[config.mk]
export PLATFORM = asap7
export DESIGN_NAME = alu_arbiter
export DESIGN_NICKNAME = d
export VERILOG_FILES = /design/src/rtl/alu_arbiter.sv
export SDC_FILE = /design/constraint.sdc
export NUM_CORES = 1
export LEC_CHECK = 0
export ABC_AREA = 0
export BUFFER_PORTS_ARGS = -buffer_cell BUFx4_ASAP7_75t_R
export CAP_MARGIN = 5
export CORE_MARGIN = 1.2
export CORE_UTILIZATION = 54
export CORNER = BC
export CTS_CLUSTER_SIZE = 28
export DETAILED_ROUTE_END_ITERATION = 10
export GPL_TIMING_DRIVEN = 0
export PLACE_DENSITY = 0.89
export SYNTH_ARGS = -nofsm -noshare
export SYNTH_HDL_FRONTEND = slang
export SYNTH_SLANG_ARGS = --single-unit
[constraint.sdc]
# times in ps, capacitances in fF
create_clock -name clk_i -period 376 [get_ports clk_i]
set_clock_uncertainty 5 [all_clocks]
set_input_delay 94 -clock clk_i [delete_from_list [all_inputs] [get_ports clk_i]]
set_output_delay 94 -clock clk_i [all_outputs]
set_load 5 [all_outputs]
[src/rtl/alu_arbiter.sv]
// alu_arbiter: shares one ALU among NUM_REQ requesters, returns results in issue order.
// Define ALU_ARBITER_ROUND_ROBIN_EN for round-robin; otherwise fixed priority.
package alu;
  localparam int DATA_WIDTH = 16;

  typedef enum logic [2:0] {
    ALU_NOP = 3'd0,
    ALU_ADD = 3'd1,
    ALU_SUB = 3'd2,
    ALU_AND = 3'd3,
    ALU_OR  = 3'd4,
    ALU_XOR = 3'd5,
    ALU_SLL = 3'd6,
    ALU_SRL = 3'd7
  } alu_cmd_t;

  typedef struct packed {
    alu_cmd_t              cmd;
    logic [DATA_WIDTH-1:0] a;
    logic [DATA_WIDTH-1:0] b;
  } alu_task_t;
endpackage

module alu_arbiter
  import alu::*;
#(
  parameter int NUM_REQ   = 4,
  parameter int MAX_OUTST = 4
) (
  input  logic                               clk_i,
  input  logic                               rst_i,
  input  logic [NUM_REQ-1:0]                 req_valid_i,
  input  alu_task_t [NUM_REQ-1:0]            req_task_i,
  output logic [NUM_REQ-1:0]                 req_ready_o,
  output logic                               alu_valid_o,
  output alu_task_t                          alu_task_o,
  input  logic                               alu_ready_i,
  input  logic                               alu_res_valid_i,
  input  logic [DATA_WIDTH-1:0]              alu_res_i,
  output logic [NUM_REQ-1:0]                 rsp_valid_o,
  output logic [DATA_WIDTH-1:0]              rsp_data_o,
  output logic [$clog2(MAX_OUTST+1)-1:0]     outst_cnt_o,
  output logic                               err_o
);

  localparam int IW = $clog2(NUM_REQ);
  localparam int CW = $clog2(MAX_OUTST + 1);
  localparam int PW = (MAX_OUTST > 1) ? $clog2(MAX_OUTST) : 1;

  typedef enum logic {
    EMPTY = 1'b0,
    HOLD  = 1'b1
  } slot_state_t;

  slot_state_t      state;
  logic [IW-1:0]    win;
  logic [NUM_REQ-1:0] grant;
  logic             found;
  logic             slot_free;
  logic             can_accept;
  logic             accept;
  logic             pop;

  logic [IW-1:0]    tag_q [MAX_OUTST];
  logic [PW-1:0]    wr_ptr;
  logic [PW-1:0]    rd_ptr;
  logic [CW-1:0]    cnt;

  function automatic logic [PW-1:0] ptr_inc(input logic [PW-1:0] p);
    return (p == PW'(MAX_OUTST - 1)) ? '0 : p + 1'b1;
  endfunction

`ifdef ALU_ARBITER_ROUND_ROBIN_EN
  logic [IW-1:0] rr_ptr;

  function automatic int rr_idx(input logic [IW-1:0] p, input int k);
    return (int'(p) + k) % NUM_REQ;
  endfunction

  always_comb begin
    grant = '0;
    win   = '0;
    found = 1'b0;
    for (int k = 0; k < NUM_REQ; k++) begin
      if (!found && req_valid_i[rr_idx(rr_ptr, k)]) begin
        found = 1'b1;
        win   = IW'(rr_idx(rr_ptr, k));
        grant[rr_idx(rr_ptr, k)] = 1'b1;
      end
    end
  end

  always_ff @(posedge clk_i or posedge rst_i) begin
    if (rst_i) begin
      rr_ptr <= '0;
    end else if (accept) begin
      rr_ptr <= (win == IW'(NUM_REQ - 1)) ? '0 : win + 1'b1;
    end
  end
`else
  always_comb begin
    grant = '0;
    win   = '0;
    found = 1'b0;
    for (int k = 0; k < NUM_REQ; k++) begin
      if (!found && req_valid_i[k]) begin
        found    = 1'b1;
        win      = IW'(k);
        grant[k] = 1'b1;
      end
    end
  end
`endif

  // Full count blocks accept even if a result pops this cycle.
  assign slot_free   = (state == EMPTY) || alu_ready_i;
  assign can_accept  = slot_free && (cnt < CW'(MAX_OUTST));
  assign req_ready_o = can_accept ? grant : '0;
  assign accept      = |req_ready_o;
  assign pop         = alu_res_valid_i && (cnt != '0);
  assign outst_cnt_o = cnt;

  always_ff @(posedge clk_i or posedge rst_i) begin
    if (rst_i) begin
      state       <= EMPTY;
      alu_valid_o <= 1'b0;
      alu_task_o  <= '0;
    end else begin
      unique case (state)
        EMPTY: begin
          if (accept) begin
            state       <= HOLD;
            alu_valid_o <= 1'b1;
            alu_task_o  <= req_task_i[win];
          end
        end
        HOLD: begin
          if (accept) begin
            alu_task_o  <= req_task_i[win];
          end else if (alu_ready_i) begin
            state       <= EMPTY;
            alu_valid_o <= 1'b0;
          end
        end
        default: begin
          state       <= EMPTY;
          alu_valid_o <= 1'b0;
        end
      endcase
    end
  end

  always_ff @(posedge clk_i) begin
    if (accept) begin
      tag_q[wr_ptr] <= win;
    end
  end

  always_ff @(posedge clk_i or posedge rst_i) begin
    if (rst_i) begin
      wr_ptr <= '0;
      rd_ptr <= '0;
      cnt    <= '0;
    end else begin
      if (accept) wr_ptr <= ptr_inc(wr_ptr);
      if (pop)    rd_ptr <= ptr_inc(rd_ptr);
      unique case ({accept, pop})
        2'b10:   cnt <= cnt + 1'b1;
        2'b01:   cnt <= cnt - 1'b1;
        default: cnt <= cnt;
      endcase
    end
  end

  always_ff @(posedge clk_i or posedge rst_i) begin
    if (rst_i) begin
      rsp_valid_o <= '0;
      rsp_data_o  <= '0;
      err_o       <= 1'b0;
    end else begin
      rsp_valid_o <= '0;
      if (pop) begin
        rsp_valid_o <= NUM_REQ'(1) << tag_q[rd_ptr];
        rsp_data_o  <= alu_res_i;
      end
      if (alu_res_valid_i && (cnt == '0)) begin
        err_o <= 1'b1;
      end
    end
  end

endmodule

==> metrics, run 1 <==
status=finished, final reports clean; Final setup viols=0; H-tree lvl count=3; period utilisation layout=85.63%; CTS tree=done; Worst EP arrival=223 ps; Post CTS Setup Buffer Count=0; Overflow after GRT=0; max-cap viol count=0; clock sinks=73; CP max stage cell=DFFASRHQNx1; CP Max Fanout=10; FILL cells=604; RePlAce Congestion=0.6106; RSZ-0062 raised after global routing=false; post_cts resized=0; vias per inst=6.573; Boundary Pins=228; Die W=13.51 microns; starting density of the core=56.02%; Critical Path RT=277 ps; die height=13.51 microns; PnR Total Power=0.001835 W; largest net degree at the start of global routing=38; Post-layout nets=972; CP delay by family, top=buffers and inverters; Port Buf Inserts=227; wire per inst=2.034 microns; Slew Viols, Final=0; Yosys reg bits=73; layout cell share with drive strength beyond 1=57.56%; Pwr Density=18930 nW/um^2; Syn Inst Count=505; P_leak=55.48 nW; Num CTS Buffers=9; CP bufs+invs=3; all-layer global routing usage=12.10%; Peak VDD IR=12.33 mV; row count=40; DRC violations left=0; die area=182.5 sq um; Post-Syn Area per Cell=0.1320 sq um; crit path time final=322.0 ps; count of different cell masters after synthesis=31; Post-DP HPWL=1544 microns; CP max stage delay=59 ps; critical-path cell list=OA21x2 -> BUFx4f -> BUFx2 -> AND4x1 -> BUFx4; largest cells by area after synthesis=DFFASRHQNx1, AO21x1, AND2x2; DR vias=5870; startpoint types=flip-flop; Slew Limit Headroom=67.98%; Setup CP Type=reg2out; Clk pin slew, worst setup/hold paths=19 ps; Reg area=26.97 sq um; Yosys warning count=1; Layout Area Growth over Synthesis=45.46%; Slew @ Worst Pin=102.5 ps; DR iter-0 viols=127; Setup crit end kind=output port; clock root cell=BUFx4; worst skew pair latency=47 ps; Min Hold Slack=32.79 ps; final hold vios=0; sequential share of the synthesized area=40.47%; Netlist Area Pre-Place=66.65 sq um; Core Area=119.0 sq um; DRT Wirelength=1816 microns; first-pass GRT wire length=2822 microns; area occupied by multi-input gates=32.56 sq um; CTS Hold Bufs=0; setup TNS=0 ps; CTS Buffer Depth=2; largest area contributor in the netlist=DFFASRHQNx1; drt first pass iters=4; number of global-route vias before repair=5885; min-delay worst type=reg2reg; Fmax achieved=3.106 GHz; top cell type's share of synthesized area=36.97%; ANT nets after route=0; Inserted Diodes=0
metal layers:
metal,track usage (%),up-vias,wire [microns]
M2,23.43,2974,559
M1,-,2279,-
M4,7.262,147,280
M3,23.22,468,828
M6,0,0,0
M7,0,-,0
M5,6.099,2,147
area by class of cell:
class,count,area share [%]
clock inverter,4,0.3309
timing repair buffer,228,24.23
buffer,40,3.865
sequential,73,27.82
clock buffer,12,1.384
tap,80,2.406
tie,65,2.933
inverter,75,3.444
multi-input combinational,316,33.58
cell families (layout without fill, tap and decap cells):
group	after synthesis	count (layout)	synth area share [%]
AOI/OAI and AO/OA	199	199	32.42
xor gates and xnor gates	6	6	1.444
buffers and inverters	115	359	10.61
DFF	73	73	40.47
other	1	65	0.06563
and+or+nand+nor	111	111	14.99
per-stage QoR:
step	setup WS [ps]	utilization, %	area [sq um]	cells
floorplan	88.39	-	69.44	569
global placement	56.10	79.80	94.95	876
detailed placement	55.65	80.09	95.28	877
CTS	53.48	81.48	96.94	893
global route	47.28	81.48	96.94	893
finish	54.02	81.48	96.94	893
synth_stat cells (all sizes together):
cell type	n
AO21	97
OAI21	3
OR3	3
OA211	2
AND3	7
OR4	3
NAND2	7
AND2	75
OA21	58
TIEHI	1
NAND3	1
AND4	5
AOI22	1
DFFHQN	8
DFFASRHQN	65
XNOR2	6
OR2	2
NOR2	8
INV	75
AO222	35
AO32	1
BUF	40
AOI21	2
final timing paths:
check	from	endpoint	slack (ps)	depth (start not counted)
worst min-delay path	err_o	err_o	33	1
worst min register to register	err_o	err_o	33	1
min in group asynchronous	rst_i	alu_task_o[3]	64	2
worst max register to register	outst_cnt_o[1]	rsp_data_o[6]	185	5
max in group asynchronous	rst_i	alu_task_o[13]	239	3
worst max-delay path	outst_cnt_o[2]	req_ready_o[3]	54	5
layout by cell type (no fill, tap or decap), types with 22 or more instances in the layout:
cell and n:
AO222x2 35, TIEHIx1 65, BUFx4 236, AND2x2 75
BUFx2 22, INVx1 72, DFFASRHQNx1 65, AO21x1 97
OA21x2 58
power by group:
group | leakage (nW) | switching (W) | total, W | internal, W
clock network | 1.27 | 0.000106 | 0.000196 | 0.0000906
logic | 45.1 | 0.000515 | 0.00108 | 0.000565
registers | 9.08 | 0.0000665 | 0.000560 | 0.000493
sequential cells by signal, summed over array words and instances (netlist names):
| signal | flops |
|---|---|
| rd_ptr | 2 |
| rsp_data_o | 16 |
| rsp_valid_o | 4 |
| wr_ptr | 2 |
| outst_cnt_o | 3 |
| state | 1 |
| alu_task_o | 35 |
| err_o | 1 |
| alu_valid_o | 1 |
| tag_q | 8 |
(Power assumes the default switching activity.)
==> run 2: changes to the inputs <==
--- a/config.mk
+++ b/config.mk
@@ -8,6 +8,7 @@
 export ABC_AREA = 0
 export BUFFER_PORTS_ARGS = -buffer_cell BUFx4_ASAP7_75t_R
 export CAP_MARGIN = 5
+export CORE_ASPECT_RATIO = 1.5
 export CORE_MARGIN = 1.2
 export CORE_UTILIZATION = 54
 export CORNER = BC
@@ -15,6 +16,7 @@
 export DETAILED_ROUTE_END_ITERATION = 10
 export GPL_TIMING_DRIVEN = 0
 export PLACE_DENSITY = 0.89
+export RECOVER_POWER = 50
 export SYNTH_ARGS = -nofsm -noshare
 export SYNTH_HDL_FRONTEND = slang
 export SYNTH_SLANG_ARGS = --single-unit
==> run 2 against run 1 <==
Compared with the run above: count of clock-buffer cells in the layout rose by 1; sequential power barely moved; critical endpoint unchanged; combinational power barely moved; global-route usage fell by 0.14 points; worst setup slack improved by 1.1 ps; clock power rose by 7%; core utilization barely moved; final area rose by 0.26%; sequential share of layout area fell by 0.071 points; power rose by 0.54%; critical path depth did not move.
==> metrics, run 2 (same netlist as run 1, synthesis figures left out) <==
crit path time final=320.9 ps (was 322.0 ps); setup TNS=0 ps (unchanged); Critical Path RT=277 ps (about the same); drt first pass iters=4 (unchanged); clock power share=11.4% (was 10.7%); min-delay worst type=reg2reg (unchanged); power share of the sequential group=30.4% (was 30.5%); Post CTS Setup Buffer Count=0 (unchanged); first-pass GRT wire length=2883 microns (was 2822 microns); Overflow after GRT=0 (unchanged); Worst EP arrival=222 ps (was 223 ps); row count=49 (was 40); Port Buf Inserts=227 (unchanged); die height=16.01 microns (was 13.51 microns); P_leak=55.04 nW (was 55.48 nW); hold path start=err_o (unchanged); Post-layout nets=972 (unchanged); DR vias=5791 (was 5870); die area=183.6 sq um (was 182.5 sq um); reg-to-reg startpoint=outst_cnt_o[1] (unchanged); post_cts resized=0 (unchanged); ANT nets after route=0 (unchanged); Inserted Diodes=0 (unchanged); Largest register FFs=35 (unchanged); most frequent cells in the layout=BUFx4, AO21x1, AND2x2 (unchanged); area occupied by multi-input gates=32.47 sq um (was 32.56 sq um); Layout Area Growth over Synthesis=45.83% (was 45.46%); Reg area=26.97 sq um (unchanged); Post-DP HPWL=1557 microns (was 1544 microns); RePlAce Congestion=0.5705 (was 0.6106); clock root cell=BUFx4 (unchanged); DR iter-0 viols=89 (was 127); CTS tree=done (unchanged); Num CTS Buffers=9 (unchanged); Reg with most FFs=alu_task_o (unchanged); RSZ-0062 raised after global routing=false (unchanged); worst setup path start=outst_cnt_o[2] (unchanged); most common cell after layout, fill and taps aside=BUFx4 (unchanged); max-cap viol count=0 (unchanged); Setup crit end kind=output port (unchanged); vias per inst=6.357 (was 6.573); startpoint types=flip-flop (unchanged); Fmax achieved=3.117 GHz (was 3.106 GHz); internal power=0.001161 W (was 0.001149 W); Peak VDD IR=5.855 mV (was 12.33 mV); Regs by FF count=alu_task_o: 35 flops, rsp_data_o: 16 flops, tag_q: 8 flops (unchanged); switching power=0.0006845 W (was 0.0006869 W); switching share of total power=37.09% (was 37.42%); FILL cells=608 (was 604); largest net degree at the start of global routing=40 (was 38); H-tree lvl count=3 (unchanged); DRT Wirelength=1793 microns (was 1816 microns); status=finished, final reports clean (unchanged); number of global-route vias before repair=5978 (was 5885); Boundary Pins=228 (unchanged); Slew Limit Headroom=48.40% (was 67.98%); Clk pin slew, worst setup/hold paths=17 ps (was 19 ps); Die W=11.47 microns (was 13.51 microns); Slew @ Worst Pin=165.1 ps (was 102.5 ps); final hold vios=0 (unchanged); all-layer global routing usage=11.96% (was 12.10%); layout cell share with drive strength beyond 1=57.07% (was 57.56%); wire per inst=1.968 microns (was 2.034 microns); Core Area=119.3 sq um (was 119.0 sq um); Setup CP Type=reg2out (unchanged); worst skew pair latency=46 ps (was 47 ps); Slew Viols, Final=0 (unchanged); post-layout util=81.46% (was 81.48%); Final setup viols=0 (unchanged); CTS Hold Bufs=0 (unchanged); starting density of the core=55.86% (was 56.02%); CTS Buffer Depth=2 (unchanged); DRC violations left=0 (unchanged); Comb pwr share=58.2% (was 58.8%); CP Max Fanout=10 (unchanged); clock sinks=73 (unchanged); Pwr Density=18990 nW/um^2 (was 18930 nW/um^2); period utilisation layout=85.33% (was 85.63%)
-- run 2: cell count changes in the layout (fill, tap and decap cells not counted), sizes merged --
cell / previous run / this run
INV: 79 / 78
BUF: 280 / 281
-- run 2: power groups by stage --
| stage | Combinational, W | Clock, W | Sequential (W) |
|---|---|---|---|
| after floorplan | 0.000769 | 0 | 0.000562 |
| after detailed placement | 0.00108 | 0 | 0.000570 |
| after global routing | 0.00111 | 0.000220 | 0.000568 |
| after global placement | 0.00107 | 0 | 0.000569 |
| final | 0.00107 | 0.000210 | 0.000561 |
| after CTS | 0.00108 | 0.000211 | 0.000561 |
-- run 2: area by class of cell --
| class | instances | share of cell area [%] |
|---|---|---|
| inverters | 75 | 3.420 |
| tie cells | 65 | 2.925 |
| clock buffers | 13 | 1.620 |
| flip-flops and latches | 73 | 27.75 |
| clock inverters | 3 | 0.2550 |
| repair buffers | 228 | 23.91 |
| plain buffers | 40 | 3.765 |
| well taps | 98 | 2.940 |
| multi-input cells | 316 | 33.41 |
-- run 2: path summary, 6_finish.rpt --
check / end / cells past startpoint / slack [ps]
max in group asynchronous: rsp_valid_o[3] / 3 / 169
worst max-delay path: req_ready_o[3] / 5 / 55
min in group asynchronous: alu_task_o[33] / 2 / 87
worst min-delay path: err_o / 1 / 33
worst max register to register: rsp_data_o[15] / 5 / 186
worst min register to register: err_o / 1 / 33
-- run 2: stage by stage --
stage / instances / hold slack [ps] / worst slack (ps) / total power (W) / area [sq um]
floorplan: 569 / 30.82 / 88.39 / 0.001331 / 69.44
global placement: 894 / 32.39 / 55.50 / 0.001634 / 95.47
detailed placement: 895 / 33.33 / 54.57 / 0.001650 / 95.81
CTS: 911 / 33.46 / 53.22 / 0.001855 / 97.63
global route: 911 / 34.32 / 49.40 / 0.001898 / 97.19
finish: 911 / 33.23 / 55.15 / 0.001845 / 97.19
-- run 2: worst max-delay path, stage by stage, from the launching register on --
cell	delay, ps
DFFASRHQNx1	59
OA21x2	24
BUFx4f	18
BUFx2	25
AND4x1	24
BUFx4	22
-- run 2: per-layer routing --
metal	routed length (microns)	global-route usage, %	vias to the layer above
M7	0	0	-
M2	527	21.50	2951
M3	903	25.04	432
M1	-	-	2279
M5	132	5.817	0
M6	0	0	0
M4	230	6.096	129
==> run 3: changes to the inputs <==
--- a/config.mk
+++ b/config.mk
@@ -7,15 +7,15 @@
 export LEC_CHECK = 0
 export ABC_AREA = 0
 export BUFFER_PORTS_ARGS = -buffer_cell BUFx4_ASAP7_75t_R
-export CAP_MARGIN = 5
+export CAP_MARGIN = 20
 export CORE_ASPECT_RATIO = 1.5
 export CORE_MARGIN = 1.2
-export CORE_UTILIZATION = 54
+export CORE_UTILIZATION = 45
 export CORNER = BC
 export CTS_CLUSTER_SIZE = 28
 export DETAILED_ROUTE_END_ITERATION = 10
 export GPL_TIMING_DRIVEN = 0
-export PLACE_DENSITY = 0.89
+export PLACE_DENSITY = 0.79
 export RECOVER_POWER = 50
 export SYNTH_ARGS = -nofsm -noshare
 export SYNTH_HDL_FRONTEND = slang
==> constraint.sdc (replaced) <==
# times in ps, capacitances in fF
create_clock -name clk_i -period 260 [get_ports clk_i]
set_clock_uncertainty 5 [all_clocks]
set_input_delay 65 -clock clk_i [delete_from_list [all_inputs] [get_ports clk_i]]
set_output_delay 65 -clock clk_i [all_outputs]
set_load 5 [all_outputs]
==> run 3 against run 2 <==
Compared with the run above: final area is 0.57% higher; sequential power is 43% higher; global-route usage is 1.2 points lower; count of clock-buffer cells in the layout is 2 lower; largest power group unchanged.
==> metrics, run 3 (same netlist as run 1, synthesis figures left out) <==
Place WS=-6.265 ps (was 54.57 ps); Fmax achieved=3.974 GHz; most frequent cells in the layout=BUFx4, AO21x1, AND2x2 (unchanged); worst skew pair latency=47 ps (was 46 ps); most common cell after layout, fill and taps aside=BUFx4 (unchanged); CP Max Fanout=10 (unchanged); largest net degree at the start of global routing=35 (was 40); Post-DP HPWL=1604 microns (was 1557 microns); Final WS setup=8.359 ps (was 55.15 ps); final hold vios=0 (unchanged); die height=17.30 microns (was 16.01 microns); Core Area=144.1 sq um (was 119.3 sq um); hold path start=alu_ready_i (was err_o); Worst EP arrival=182 ps (was 222 ps); RSZ-0062 raised after global routing=false (unchanged); Post-layout nets=975 (was 972); starting density of the core=46.26% (was 55.86%); Reg with most FFs=alu_task_o (unchanged); Port Buf Inserts=227 (unchanged); Slew Limit Headroom=32.48% (was 48.40%); Boundary Pins=228 (unchanged); DR vias=5871 (was 5791); clock sinks=73 (unchanged); Worst R2R Path Depth=6 (was 5); reg-to-reg startpoint=outst_cnt_o[2] (was outst_cnt_o[1]); Final setup viols=0 (unchanged); Peak VDD IR=8.799 mV (was 5.855 mV); Regs by FF count=alu_task_o: 35 flops, rsp_data_o: 16 flops, tag_q: 8 flops (unchanged); R2R setup slack=64 ps (was 186 ps); clock root cell=BUFx4 (unchanged); Setup crit end kind=output port (unchanged); Clk pin slew, worst setup/hold paths=19 ps (was 17 ps); Critical Path RT=190 ps (was 277 ps); all-layer global routing usage=10.72% (was 11.96%); DRC violations left=0 (unchanged); DR iter-0 viols=119 (was 89); PnR Total Power=0.002682 W (was 0.001845 W); ANT nets after route=0 (unchanged); CP delay by family, top=buffers and inverters (unchanged); Worst R2R End=rsp_data_o[5] (was rsp_data_o[15]); Largest register FFs=35 (unchanged); layout cell share with drive strength beyond 1=57.23% (was 57.07%); Slew @ Worst Pin=216.1 ps (was 165.1 ps); Num CTS Buffers=9 (unchanged); CTS Buffer Depth=2 (unchanged); Inserted Diodes=0 (unchanged); wire per inst=2.032 microns (was 1.968 microns); row count=54 (was 49); crit path time final=251.6 ps; worst hold endpoint=state (was err_o); Overflow after GRT=0 (unchanged); number of global-route vias before repair=5994 (was 5978); vias per inst=6.354 (was 6.357); startpoint types=input port (was flip-flop); cell mode on critical path=BUFx4; FILL cells=801 (was 608); Slew Viols, Final=0 (unchanged); hold path cells=2 (was 1); RePlAce Congestion=0.5573 (was 0.5705); Pwr Density=27440 nW/um^2 (was 18990 nW/um^2); CTS tree=done (unchanged); Layout Area Growth over Synthesis=46.66% (was 45.83%); drt first pass iters=4 (unchanged); P_leak=55.27 nW (was 55.04 nW); critical-path cell list=BUFx4 -> BUFx6f -> INVx3 -> BUFx4f -> AND4x1 -> BUFx4 (was OA21x2 -> BUFx4f -> BUFx2 -> AND4x1 -> BUFx4); CP max stage delay=22 ps (was 59 ps); CP max stage cell=AND4x1 (was DFFASRHQNx1); CP bufs+invs=5 (was 3); period utilisation layout=96.78%; max-cap viol count=0 (unchanged); die area=213.5 sq um (was 183.6 sq um); status=finished, final reports clean (unchanged); H-tree lvl count=3 (unchanged); DRT Wirelength=1878 microns (was 1793 microns); first-pass GRT wire length=2921 microns (was 2883 microns); Die W=12.34 microns (was 11.47 microns); min-delay worst type=in2reg (was reg2reg); Setup CP Type=in2out (was reg2out)
[run 3: cell types whose count changed in the layout (fill, tap and decap cells not counted)]
cell / previous run / this run
BUFx3: 6 / 8
BUFx4f: 6 / 4
BUFx6f: 6 / 7
INVx3: 2 / 4
INVx4: 2 / 0
INVx5: 0 / 2
[run 3: where the power goes]
group | internal, W | switching, W | leakage (nW)
clock | 0.000146 | 0.000161 | 1.45
combinational | 0.000820 | 0.000751 | 44.7
sequential | 0.000714 | 0.0000903 | 9.08
[run 3: metrics by stage]
stage	hold WS [ps]	std cells	instance area [sq um]	utilization [%]	setup TNS, ps
final	21.51	924	97.74	67.84	0
after global routing	18.78	924	97.74	67.84	0
after CTS	19.64	924	98.21	68.16	0
after detailed placement	32.40	905	96.10	66.70	-11.12
after global placement	32.14	904	95.76	66.46	-9.560
after floorplan	30.82	569	69.44	-	0
[run 3: timing repair]
action	4_1_cts	5_1_grt
setup endpoints to repair	4	0
setup buffers	4	0
hold buffers	0	0
endpoints found under the hold margin	0	0
resized for setup	1	0
[run 3: layout make-up]
class	count	area (sq um)	area share (%)
multi-input combinational	316	32.47	33.22
sequential	73	26.97	27.60
timing repair buffer	232	23.56	24.11
buffer	39	3.616	3.699
inverter	75	3.324	3.401
tap	108	3.149	3.222
tie	65	2.843	2.909
clock buffer	11	1.385	1.417
clock inverter	5	0.4228	0.4326
[run 3: worst register-to-register path: cells and delay by family (launching register included)]
family                 cells  stage delay, ps
DFF                        1              47
buffers and inverters      3              81
AOI/OAI and AO/OA          2              35
and+or+nand+nor            1              16
[run 3: worst max path at each step]
stage              startpoint              to  slack [ps]  depth (start not counted)
2_1_floorplan     alu_ready_i  req_ready_o[3]          30                          4
3_3_place_gp      alu_ready_i  req_ready_o[3]          -6                          6
3_5_place_dp      alu_ready_i  req_ready_o[3]          -6                          6
4_1_cts        outst_cnt_o[2]  req_ready_o[3]           6                          4
5_1_grt        outst_cnt_o[2]  req_ready_o[3]           4                          4
6_report       req_valid_i[2]  req_ready_o[3]           8                          6
[run 3: metal layers]
metal	wire length, microns	vias to the layer above	GRT usage [%]
M1	-	2285	-
M5	158	2	5.849
M7	0	-	0
M6	0	0	0
M3	900	426	21.88
M2	557	3028	18.66
M4	261	130	6.353
